--- src/rtl/cl_serial_ctrl_pkg.sv ---
// Shared definitions for the bit-serial logic-cell sequencer:
// op codes, FSM state encoding and the 4:1 select used by the cell.
package cl_serial_ctrl_pkg;

  localparam logic [1:0] OP_AND = 2'b00;
  localparam logic [1:0] OP_OR  = 2'b01;
  localparam logic [1:0] OP_XOR = 2'b10;
  localparam logic [1:0] OP_NOT = 2'b11;

  typedef enum logic [1:0] {
    ST_IDLE = 2'b00,
    ST_RUN  = 2'b01,
    ST_DONE = 2'b10
  } state_t;

  function automatic logic mux4_1(input logic [3:0] d, input logic [1:0] sel);
    return d[sel];
  endfunction

endpackage

--- src/rtl/cl_serial_ctrl_cl.sv ---
// 1-bit logic cell: computes AND/OR/XOR of a,b or NOT a, chosen by op.
module cl_serial_ctrl_cl
  import cl_serial_ctrl_pkg::*;
(
  input  logic       a,
  input  logic       b,
  input  logic [1:0] op,
  output logic       y
);

  logic [3:0] cand;

  // Candidate order matches the op-code values so op indexes directly.
  assign cand = {~a, a ^ b, a | b, a & b};
  assign y    = mux4_1(cand, op);

endmodule

--- src/rtl/cl_serial_ctrl.sv ---
// Streams two WIDTH-bit operands LSB-first through one logic cell and
// assembles the result; done pulses for one cycle when result updates.
module cl_serial_ctrl
  import cl_serial_ctrl_pkg::*;
#(
  parameter int WIDTH = 8
) (
  input  logic             clk,
  input  logic             reset_n,
  input  logic             start,
  input  logic [1:0]       op,
  input  logic [WIDTH-1:0] a,
  input  logic [WIDTH-1:0] b,
  output logic             busy,
  output logic             done,
  output logic [WIDTH-1:0] result
);

  localparam int CNT_W = $clog2(WIDTH);
  localparam logic [CNT_W-1:0] CNT_LAST = CNT_W'(WIDTH - 1);

  state_t           state;
  logic [WIDTH-1:0] sh_a;
  logic [WIDTH-1:0] sh_b;
  logic [WIDTH-1:0] acc;
  logic [1:0]       op_r;
  logic [CNT_W-1:0] cnt;
  logic             cl_y;
  logic [WIDTH-1:0] acc_next;

  cl_serial_ctrl_cl u_cl (
    .a  (sh_a[0]),
    .b  (sh_b[0]),
    .op (op_r),
    .y  (cl_y)
  );

  // New cell output enters at the MSB so bit 0 ends up in result[0].
  assign acc_next = {cl_y, acc[WIDTH-1:1]};

  always_ff @(posedge clk or negedge reset_n) begin
    if (!reset_n) begin
      state  <= ST_IDLE;
      busy   <= 1'b0;
      done   <= 1'b0;
      result <= '0;
      sh_a   <= '0;
      sh_b   <= '0;
      acc    <= '0;
      op_r   <= OP_AND;
      cnt    <= '0;
    end else begin
      case (state)
        ST_IDLE: begin
          done <= 1'b0;
          if (start) begin
            sh_a  <= a;
            sh_b  <= b;
            op_r  <= op;
            acc   <= '0;
            cnt   <= '0;
            busy  <= 1'b1;
            state <= ST_RUN;
          end
        end
        ST_RUN: begin
          acc  <= acc_next;
          sh_a <= sh_a >> 1;
          sh_b <= sh_b >> 1;
          if (cnt == CNT_LAST) begin
            result <= acc_next;
            busy   <= 1'b0;
            done   <= 1'b1;
            state  <= ST_DONE;
          end else begin
            cnt <= cnt + CNT_W'(1);
          end
        end
        ST_DONE: begin
          done  <= 1'b0;
          state <= ST_IDLE;
        end
        default: begin
          busy  <= 1'b0;
          done  <= 1'b0;
          state <= ST_IDLE;
        end
      endcase
    end
  end

endmodule

--- config.mk ---
export PLATFORM = asap7
export DESIGN_NAME = cl_serial_ctrl
export DESIGN_NICKNAME = d
export VERILOG_FILES = /design/src/rtl/cl_serial_ctrl_pkg.sv /design/src/rtl/cl_serial_ctrl_cl.sv /design/src/rtl/cl_serial_ctrl.sv
export SDC_FILE = /design/constraint.sdc
export NUM_CORES = 1
export LEC_CHECK = 0
export BUFFER_PORTS_ARGS = -buffer_cell BUFx4_ASAP7_75t_R
export CORE_MARGIN = 1
export CORE_UTILIZATION = 44
export CORNER = BC
export DETAILED_ROUTE_END_ITERATION = 8
export PLACE_DENSITY = 0.66
export RECOVER_POWER = 25
export SLEW_MARGIN = 20
export SYNTH_ARGS = -nofsm -noshare
export SYNTH_HDL_FRONTEND = slang
export SYNTH_SLANG_ARGS = --single-unit
--- constraint.sdc ---
# times in ps, capacitances in fF
create_clock -name clk -period 196 [get_ports clk]
set_input_delay 19.6 -clock clk [delete_from_list [all_inputs] [get_ports clk]]
set_output_delay 19.6 -clock clk [all_outputs]
set_load 1 [all_outputs]
; Yosys cells after proc, flatten, opt, wreduce, memory -nomap -nowiden
; Cells that the tools add are included.
[totals]
regBits = 41
input_bits = 21
out_inout_bits = 10
elab_cells = 49
[classes]
n_addsub = 1
order_cmp = 1
eq_ne = 6
muxes = 19
bitwise_logic = 5
reduce_logical = 8
[op_table]
columns = operator, n
row1 = $pmux 8 s2, 3
row2 = $mux 8, 3
row3 = $reduce_and 2->1, 4
row4 = $mux 3, 2
row5 = $ne 2x2->1 const B, 3
row6 = $pmux 3 s2, 1
row7 = $reduce_and 3->1, 2
row8 = $mux 1, 5
row9 = $mux 2, 2
row10 = $pmux 2 s2, 1
row11 = $add 3x1->3 const B, 1
row12 = $eq 3x3->1 const B, 1
row13 = $lt 2x3->1 const B, 1
row14 = $pmux 1 s3, 1
row15 = $bmux 1 s2, 1
row16 = $eq 2x1->1 const B, 1
row17 = $eq 2x2->1 const B, 1
row18 = $logic_not 2->1, 1
row19 = $not 1->1, 2
row20 = $reduce_bool 2->1, 1
row21 = $and 1x1->1, 1
row22 = $or 1x1->1, 1
row23 = $xor 1x1->1, 1

; Longest topological paths before layout
; Gate-level depths: netlist (run 1).
[depth]
depth_word = 4
depth_mapped = 6
mapped_depth_nobuf = 4

; Hierarchy
; Synthesis (run 1) repeated with hierarchy kept, for this count alone.
[hier_totals]
cells_unflattened = 179
hier_area_um2 = 28.081
[by_module_without_submodules]
columns = module, n_inst, cells_per_inst, area_each_um2, seq_area_each_um2
row1 = cl_serial_ctrl, 1, 174, 27.440, 15.163
row2 = cl_serial_ctrl_cl, 1, 5, 0.642, 0.000

; Worst setup path after synthesis (run 1)
; Ideal clock, no wire load.
[synth_timing]
path_type = register to register
from = register cnt[0]
to = register result[1]
setup_time_ps = 15.1
t_arrival_ps = 147.6
required_ps = 180.9
slack_ps = 33.3
path_stages_with_launch = 6
path_buffers = 1
period_less_slack_ps = 162.7
path_cell_list = DFFASRHQNx1 > OR3x1 > OR3x1 > BUFx6f > AND2x2 > AOI21x1
[synth_via]
elab_chain_len = 2
[synth_lines]
columns = item, line_no
row1 = start: declaration, cl_serial_ctrl.sv:27  ; logic [CNT_W-1:0] cnt;
row2 = start signal: assignment, cl_serial_ctrl.sv:76  ; cnt <= cnt + CNT_W'(1);
row3 = $eq 3x3->1, cl_serial_ctrl.sv:70  ; if (cnt == CNT_LAST) begin
row4 = $reduce_and 2->1 (no source line), --
row5 = end signal: assignment, cl_serial_ctrl.sv:71  ; result <= acc_next;
row6 = end: declaration, cl_serial_ctrl.sv:16  ; output logic [WIDTH-1:0] result
; No other way between the ends.
; A chain may end at the register's enable or synchronous reset.

; Final worst setup path (run 1)
[layout_timing]
from = register state[1]
to = register sh_b[3]
[layout_via]
elab_chain_len = 3
word_cells_on_any_way = 6
cone_classes = eq/ne (2) / mux (1) / reduce/logical (3)
[layout_lines]
columns = item, line_no
row1 = start: declaration, cl_serial_ctrl.sv:22  ; state_t state;
row2 = start signal: assignment, cl_serial_ctrl.sv:43  ; state <= ST_IDLE;
row3 = start signal: assignment, cl_serial_ctrl.sv:63  ; state <= ST_RUN;
row4 = start signal: assignment, cl_serial_ctrl.sv:74  ; state <= ST_DONE;
row5 = $eq 2x1->1 / $logic_not 2->1 (equally long branches), cl_serial_ctrl.sv:53  ; case (state)
row6 = $reduce_bool 2->1 (no source line) / $ne 2x2->1 (equally long branches), --
row7 = $reduce_and 2->1 (no source line), --
row8 = end signal: assignment, cl_serial_ctrl.sv:69  ; sh_b <= sh_b >> 1;
row9 = end: declaration, cl_serial_ctrl.sv:24  ; logic [WIDTH-1:0] sh_b;
; Parallel ways exist; a longest one is shown, timed or not.

==> results of run 1 <==
[power breakdown]
group	internal, µW	total [µW]	switching, µW
clock network	70.2	165	94.6
registers	514	648	134
logic	393	737	344
total	977	1550	572
[worst max-delay path, stage by stage (launching register included)]
cell and delay [ps]:
DFFASRHQNx1 70, OA21x2 43, OA211x2 40, AOI21x1 10
[flip-flops by register name, indices dropped and copies added, names as in the netlist]
register	cells
state	2
op_r	2
acc	7
done	1
busy	1
sh_a	8
sh_b	8
cnt	3
result	8
[worst paths after layout]
kind / end / slack [ps] / depth (start not counted)
worst max-delay path: sh_b[3] / 17 / 3
worst min-delay path: op_r[1] / 8 / 3
worst max register to register: sh_b[3] / 17 / 3
worst min register to register: cnt[2] / 40 / 1
max in group asynchronous: sh_b[2] / 150 / 2
min in group asynchronous: result[3] / 10 / 2
[area by class of cell]
cell class	instances	area (µm²)
tie	40	1.75
sequential	40	15.2
clock buffer	8	0.685
multi-input combinational	92	10.1
timing repair buffer	41	3.92
fill	346	27.1
inverter	29	1.36
tap	58	1.69
[through the flow]
step	utilization (%)	hold WS [ps]	power, µW
finish	56.1	8.19	1550
global route	56.1	6.22	1610
CTS	56.1	3.12	1560
detailed placement	54.4	35.6	1390
global placement	54.4	35.6	1390
floorplan	-	2.70	1280
[placed cells by master, fill, tap and decap left out, drive strengths merged, types with 3 or more instances in the layout]
cell	Yosys	routed
AND2	8	8
AO21	5	5
AOI21	23	23
BUF	11	49
DFFASRHQN	40	40
INV	29	29
NOR2	3	3
OA211	16	16
OAI22	8	8
OR3	18	18
TIEHI	1	40
[routing by layer]
metal	vias up	wire [µm]
M1	696	-
M2	1031	191
M7	-	0
M3	86	227
M6	0	0
M5	0	21
M4	27	32
[kinds of logic after synthesis]
logic type | Yosys count | share of synthesized area [%]
compound gates | 59 | 25.4
flops | 40 | 54.6
buf+inv | 40 | 9.03
simple gates | 32 | 10.3
xor+xnor | 1 | 0.577
other cells | 1 | 0.157
[repair_timing]
action,in CTS,in global routing
hold buffers,5,0
hold endpoints to repair,44,0
setup buffers,0,0
==> results.py, run 1 <==
metrics = {
    "synthesis": {
        "ys_types": 23,
        "synth_common_cells": "40 x DFFASRHQNx1, 26 x INVx1, 23 x AOI21x1",
        "netlist_area_um2": 27.8,
        "synth_top_area_share_pct": 54.6,
        "async_flop_share_pct": 100,
        "synth_seq_cells": 40,
        "yosys-top-cells-area": "DFFASRHQNx1 55%, AOI21x1 9.7%, OA211x2 6.7%",
        "synth_ff_type": "DFFASRHQNx1",
        "yosysMostFrequentCell": "DFFASRHQNx1",
        "synthCells": 173,
        "postSynthAreaPerCell_um2": 0.161,
        "ys_seq_area_share_pct": 54.6,
        "yosys.area.top_type": "DFFASRHQNx1",
        "ys_warn_count": 1,
    },
    "timing": {
        "setup-violations-final": 0,
        "finalClockSkew_ps": 3.61,
        "min_period_ps": 179,
        "timing.final.max_slew_violations": 0,
        "tightest_slew_ps": 141,
        "achievable-frequency_mhz": 5580,
        "hold_violations": 0,
        "setup_ws_ps": 16.7,
        "rsz0062_at_grt": "false",
        "period_share_pct": 91.5,
        "timing.slew.headroom_pct": 55.9,
        "setup_tns_ps": 0,
    },
    "grt": {
        "use_m3_pct": 12.3,
        "use_m2_pct": 14.4,
        "grt_pass1_wl_um": 810,
        "m4_usage_pct": 1.90,
        "grt_use_total_pct": 6.34,
        "grt_overflow": 0,
        "grt_start_max_net_pins": 41,
        "grt_pass1_vias": 1760,
        "grt.busiest_layer": "M2",
    },
    "detailed_routing": {
        "vias": 1840,
        "drt_wl_total_um": 473,
        "ant_nets": 0,
        "viasPerCell": 5.97,
        "wl_per_cell_um": 1.54,
        "drc": 0,
        "firstDrtPassIters": 3,
        "drtIter0Drc": 50,
    },
    "worst_setup_path": {
        "critPathKind": "reg -> reg",
        "worstSetupStartpointType": "flip-flop",
        "crit_fanout": 21,
        "crit_start": "state[1]",
        "worstPathArrival_ps": 204,
        "end_kind": "flip-flop",
        "r2r-start": "state[1]",
        "cp_data_required_time_ps": 221,
    },
    "clock_tree": {
        "h-tree-depth": 2,
        "cts_resized": 0,
        "cts_tree": "built",
        "clock-sinks": 40,
        "max-clock-path-buffers": 2,
        "clockRootBuffer": "BUFx2",
        "cts.clk_slew.worst_paths_ps": 26,
        "numCtsBuffers": 5,
        "clkLatencyLatePin_ps": 38,
    },
    "final_layout": {
        "fin_area_um2": 34.6,
        "drive_gt1_share_pct": 31.6,
        "finalNonFillerCells": 308,
        "syn_to_final_growth_pct": 24.7,
        "antenna_cells": 0,
        "final_nets": 270,
    },
    "power_and_ir_drop": {
        "power_density_nw_per_um2": 44700,
        "ir_drop_mv": 8.93,
        "p_leak_uw": 0.0146,
    },
    "placed_design": {
        "place_area_um2": 33.6,
        "place_congestion": 0.515,
        "dp.cells": 295,
        "pre_cts_slack_ps": 22.5,
        "portBuffers": 30,
        "dp_hpwl_um": 327,
    },
    "floorplanning": {
        "die_h_um": 9.95,
        "die-area_um2": 98.9,
        "die_w_um": 9.95,
        "coreArea_um2": 61.7,
        "ioPinCount": 31,
        "rows": 29,
        "start_util_pct": 45.0,
    },
    "hold_path": {
        "hold_start": "op[1]",
        "hold_path_class": "in -> reg",
    },
    "job": {
        "drv_cap": 0,
    },
    "outcome": {
        "status": "finished, final reports clean",
    },
}
(Power assumes the default switching activity.)
==> run 2: changes to the inputs <==
CORE_UTILIZATION = 57   (was 44)
PLACE_DENSITY = 0.81   (was 0.66)
==> run 2 against run 1 <==
Against the previous run:
- sequential share of layout area shrank 0.11 points
- clock power grew 37%
- maximum frequency down 0.80%
- first-iteration DRC count shrank 44%
- global-route usage grew 1.3 points
- combinational power about the same
- wire length down 3.6%
- critical endpoint is now sh_a[2]
==> results.py, run 2 (synthesis gave the netlist of run 1 again) <==
metrics = {
    "floorplanning": {
        "rows": 25,
        "die-area_um2": 80.6,
        "die_w_um": 8.98,
        "die_h_um": 8.98,
        "ioPinCount": 31,
        "coreArea_um2": 46.7,
        "start_util_pct": 59.5,
    },
    "detailed_routing": {
        "vias": 1850,
        "drt_wl_total_um": 456,
        "drtIter0Drc": 28,
        "viasPerCell": 6.17,
        "firstDrtPassIters": 3,
        "ant_nets": 0,
        "drc": 0,
        "wl_per_cell_um": 1.52,
    },
    "clock_tree": {
        "max-clock-path-buffers": 2,
        "numCtsBuffers": 5,
        "cts_tree": "built",
        "h-tree-depth": 2,
        "clockRootBuffer": "BUFx2",
        "clock-sinks": 40,
        "cts_resized": 0,
        "clkLatencyLatePin_ps": 39,
        "cts.clk_slew.worst_paths_ps": 26,
    },
    "worst_setup_path": {
        "worstSetupStartpointType": "flip-flop",
        "reg2reg_depth": 3,
        "cp_slowest_cell": "DFFASRHQNx1",
        "worstPathArrival_ps": 207,
        "cp_data_required_time_ps": 222,
        "r2r_slack_ps": 15,
        "crit_fanout": 21,
        "cp_num_buf_inv": 0,
        "end_kind": "flip-flop",
        "critPathKind": "reg -> reg",
        "crit_chain": "OA21x2 -> OA211x2 -> AOI21x1",
        "slowest_delay_ps": 70,
        "crit_family": "compound AO/OA/AOI/OAI gates",
        "r2r-end": "sh_a[2]",
        "r2r-start": "state[1]",
    },
    "timing": {
        "timing.final.max_slew_violations": 0,
        "period_share_pct": 92.2,
        "timing.slew.headroom_pct": 55.3,
        "achievable-frequency_mhz": 5530,
        "finalClockSkew_ps": 3.14,
        "hold_violations": 0,
        "setup_tns_ps": 0,
        "min_period_ps": 181,
        "tightest_slew_ps": 143,
        "setup-violations-final": 0,
        "rsz0062_at_grt": "false",
    },
    "final_layout": {
        "finalNonFillerCells": 300,
        "drive_gt1_share_pct": 31.6,
        "final_nets": 270,
        "fin_area_um2": 34.7,
        "multi_input_area_um2": 10.1,
        "antenna_cells": 0,
        "fillers": 239,
        "final_cell_mix": "40 x DFFASRHQNx1, 40 x TIEHIx1, 29 x BUFx4",
        "syn_to_final_growth_pct": 25.0,
        "seqCellArea_um2": 15.2,
        "largestRegisters": "result x8, sh_a x8, sh_b x8",
    },
    "grt": {
        "grt_use_total_pct": 7.65,
        "grt_start_max_net_pins": 41,
        "grt_pass1_vias": 1790,
        "grt_overflow": 0,
        "grt_pass1_wl_um": 760,
    },
    "power_and_ir_drop": {
        "power_density_nw_per_um2": 46400,
        "clkPwrFrac_pct": 14.0,
        "swShare_pct": 35.8,
        "p_switching_uw": 577,
        "p_comb_share_pct": 45.6,
        "p_leak_uw": 0.0149,
        "p_int_uw": 1030,
        "ir_drop_mv": 8.88,
        "seqPwrFrac_pct": 40.4,
    },
    "placed_design": {
        "place_area_um2": 33.4,
        "portBuffers": 30,
        "dp.cells": 287,
        "dp_hpwl_um": 332,
        "place_congestion": 0.515,
    },
    "hold_path": {
        "hold_path_class": "in -> async",
    },
    "job": {
        "drv_cap": 0,
    },
    "outcome": {
        "status": "finished, final reports clean",
    },
}
run 2: cell types whose count changed in the layout (fill, tap and decap cells not counted):
cell and change:
BUFx2 -2, BUFx12 +2
run 2: worst max-delay path by stage:
stage	startpoint	endpoint	slack (ps)	cells past startpoint
2_1_floorplan	cnt[0]	result[1]	33	5
3_3_place_gp	state[1]	sh_b[1]	23	3
3_5_place_dp	state[1]	sh_a[2]	22	3
4_1_cts	state[1]	sh_a[2]	17	3
5_1_grt	state[1]	sh_a[2]	11	3
6_report	state[1]	sh_a[2]	15	3
run 2: area by class of cell:
cell class                 count  share of cell area, %
clock buffer                   8                   2.90
inverter                      29                   3.91
multi-input combinational     92                   29.0
sequential                    40                   43.7
tap                           50                   4.20
tie                           40                   5.04
timing repair buffer          41                   11.3
run 2: what timing repair did:
action / 4_1_cts / 5_1_grt
endpoints found under the hold margin: 44 / 0
hold buffers: 5 / 0
setup buffers: 0 / 0
run 2: per-stage QoR:
| step | total power (µW) | utilization, % | worst slack, ps | hold WS, ps |
|---|---|---|---|---|
| 6_report | 1610 | 74.4 | 15.3 | 4.88 |
| 5_1_grt | 1670 | 74.4 | 11.0 | 3.71 |
| 4_1_cts | 1620 | 74.5 | 16.7 | 1.13 |
| 3_5_place_dp | 1400 | 71.5 | 21.6 | 34.7 |
| 3_3_place_gp | 1380 | 71.5 | 23.2 | 35.2 |
| 2_1_floorplan | 1280 | - | 33.3 | 2.70 |
run 2: metal layers:
layer	GRT usage, %	wire, µm	vias to the layer above
M1	-	-	696
M2	14.9	154	1031
M3	16.0	236	104
M4	3.31	46	19
M5	3.19	19	0
M6	0	0	0
M7	0	0	-
run 2: power by group through the flow:
stage | sequential (µW) | combinational [µW] | clock (µW)
floorplan | 642 | 635 | 0
global placement | 656 | 727 | 0
detailed placement | 660 | 735 | 0
CTS | 651 | 738 | 228
global route | 661 | 769 | 236
finish | 650 | 735 | 226
==> run 3: changes to the inputs <==
ABC_AREA = 1   (was not set)
==> run 3 against run 2 <==
Against the previous run:
- clock skew up 0.22 ps
- combinational power about the same
- non-clock buffer count rose by 14
- sequential power fell by 9.1%
- count of clock-buffer cells in the layout is 1 lower
- via count decreased by 0.43%
- first-iteration DRC count is 39% higher
- critical path depth grew 4
- sequential share of layout area decreased by 1.8 points
- maximum frequency fell by 0.80%
- wire length is 7.7% lower
- global-route usage is 0.40 points lower
==> results.py, run 3 <==
metrics = {
    "grt": {
        "grt_pass1_wl_um": 732,
        "grt_overflow": 0,
        "grt_pass1_vias": 1724,
        "grt_start_max_net_pins": 41,
        "grt_use_total_pct": 7.24,
    },
    "synthesis": {
        "synth_common_cells": "40 x DFFASRHQNx1, 33 x INVx1, 19 x AOI21x1, 19 x NAND2x1, 14 x AOI22x1",
        "ys_types": 24,
        "yosysMostFrequentCell": "DFFASRHQNx1",
        "synth_top_area_share_pct": 53.7,
        "synth-compound-area-share_pct": 24.4,
        "synth_adder_area_share_pct": 0,
        "async_flop_share_pct": 100,
        "synthCells": 181,
        "synthXorXnorAreaFrac_pct": 0.568,
        "netlist_area_um2": 28.2,
        "synth_ff_type": "DFFASRHQNx1",
        "ys_seq_area_share_pct": 53.7,
        "postSynthAreaPerCell_um2": 0.156,
        "synth_comb_area_leader": "compound AO/OA/AOI/OAI gates",
        "ys_warn_count": 1,
        "synth_seq_cells": 40,
        "synthSimpleGateAreaFrac_pct": 11.8,
        "yosys-top-cells-area": "DFFASRHQNx1 54%, AOI21x1 7.9%, AOI22x1 7.2%",
        "yosys.area.top_type": "DFFASRHQNx1",
    },
    "final_layout": {
        "antenna_cells": 0,
        "multi_input_area_um2": 10.4,
        "fillers": 242,
        "fin_area_um2": 36.2,
        "syn_to_final_growth_pct": 28.3,
        "final_nets": 294,
        "final_cell_mix": "40 x DFFASRHQNx1, 40 x TIEHIx1, 33 x INVx1",
        "drive_gt1_share_pct": 26.3,
        "seqCellArea_um2": 15.2,
        "largestRegisters": "result x8, sh_a x8, sh_b x8",
    },
    "detailed_routing": {
        "drtIter0Drc": 39,
        "wl_per_cell_um": 1.30,
        "ant_nets": 0,
        "drt_wl_total_um": 421,
        "firstDrtPassIters": 2,
        "vias": 1842,
        "drc": 0,
        "viasPerCell": 5.69,
    },
    "power_and_ir_drop": {
        "p_leak_uw": 0.0158,
        "ir_drop_mv": 9.80,
        "power_density_nw_per_um2": 41200,
    },
    "worst_setup_path": {
        "cp_data_required_time_ps": 224,
        "slowest_delay_ps": 54,
        "cp_slowest_cell": "DFFASRHQNx1",
        "crit_fanout": 18,
        "end_kind": "flip-flop",
        "crit_family": "flip-flops",
        "critPathKind": "reg -> reg",
        "r2r_slack_ps": 14,
        "worstSetupStartpointType": "flip-flop",
        "r2r-start": "state[0]",
        "cp_num_buf_inv": 3,
        "reg2reg_depth": 7,
        "crit_start": "state[0]",
        "path_depth": 7,
        "crit_chain": "INVx3 -> AND2x4 -> INVx8 -> NOR2x2 -> BUFx6f -> NOR2x1 -> AO21x1",
        "worstPathArrival_ps": 210,
    },
    "timing": {
        "hold_violations": 0,
        "tightest_slew_ps": 128,
        "rsz0062_at_grt": "false",
        "finalClockSkew_ps": 3.35,
        "setup_tns_ps": 0,
        "period_share_pct": 92.9,
        "holdWs_ps": 6.83,
        "achievable-frequency_mhz": 5490,
        "timing.final.max_slew_violations": 0,
        "setup-violations-final": 0,
        "min_period_ps": 182,
        "timing.slew.headroom_pct": 60.0,
        "setup_ws_ps": 13.8,
    },
    "clock_tree": {
        "clkLatencyLatePin_ps": 39,
        "cts_tree": "built",
        "clockRootBuffer": "BUFx2",
        "clock-sinks": 40,
        "numCtsBuffers": 5,
        "cts.clk_slew.worst_paths_ps": 26,
        "h-tree-depth": 2,
        "max-clock-path-buffers": 2,
    },
    "placed_design": {
        "pre_cts_slack_ps": 12.1,
        "place_congestion": 0.502,
        "place_area_um2": 33.8,
        "dp_hpwl_um": 291,
        "portBuffers": 30,
    },
    "floorplanning": {
        "die-area_um2": 81.6,
        "die_h_um": 9.04,
        "die_w_um": 9.04,
        "rows": 25,
        "coreArea_um2": 47.0,
        "ioPinCount": 31,
        "start_util_pct": 60.0,
    },
    "job": {
        "drv_cap": 0,
    },
    "hold_path": {
        "hold_start": "b[7]",
        "whs_path_depth": 3,
        "hold_path_class": "in -> reg",
    },
    "outcome": {
        "status": "finished, final reports clean",
    },
}
[run 3: timing repair]
| action | 4_1_cts | 5_1_grt |
|---|---|---|
| setup endpoints to repair | 0 | 6 |
| setup buffers | 0 | 2 |
| hold endpoints to repair | 58 | 7 |
| hold buffers | 19 | 1 |
| gates resized for setup | 0 | 0 |
[run 3: power by group]
part / switching (µW) / total (µW) / internal (µW)
combinational: 421 / 735 / 314
clock: 101 / 168 / 67.2
sequential: 102 / 591 / 488
[run 3: kinds of logic (layout without fill, tap and decap cells)]
kind of cell | count (synthesis) | count (layout)
AO/OA/AOI/OAI | 58 | 58
XOR/XNOR | 1 | 1
buffers and inverters | 45 | 99
flip-flops | 40 | 40
other | 1 | 40
AND/OR/NAND/NOR | 36 | 36
[run 3: layer usage]
metal  vias to the layer above  GRT usage, %  wire [µm]
M7                           -             0          0
M2                         999          15.3        148
M4                          24          2.92         41
M3                          91          14.4        214
M1                         728             -          -
M5                           0          3.00         16
M6                           0             0          0
[run 3: final cells by class]
type,count,area share [%]
tie,40,4.83
inverter,36,4.75
clock buffer,7,1.69
sequential,40,41.9
clock inverter,1,0.242
tap,50,4.03
multi-input combinational,95,28.6
timing repair buffer,55,13.9
[run 3: worst min-delay path, stage by stage]
cell    delay, ps
BUFx2          10
BUFx4          17
AO22x1         13
[run 3: final timing paths]
path                        endpoint
max                        result[5]
min                          sh_b[7]
max reg2reg                result[5]
min reg2reg                  sh_a[5]
max in group asynchronous    sh_b[1]
min in group asynchronous    sh_a[4]
[run 3: per-stage QoR]
stage                     utilization, %  cells  total power, µW
after CTS                           76.4    321             1490
after global routing                77.0    324             1550
after detailed placement            72.0    294             1320
after floorplan                        -    220             1220
after global placement              72.0    294             1310
final                               77.0    324             1490
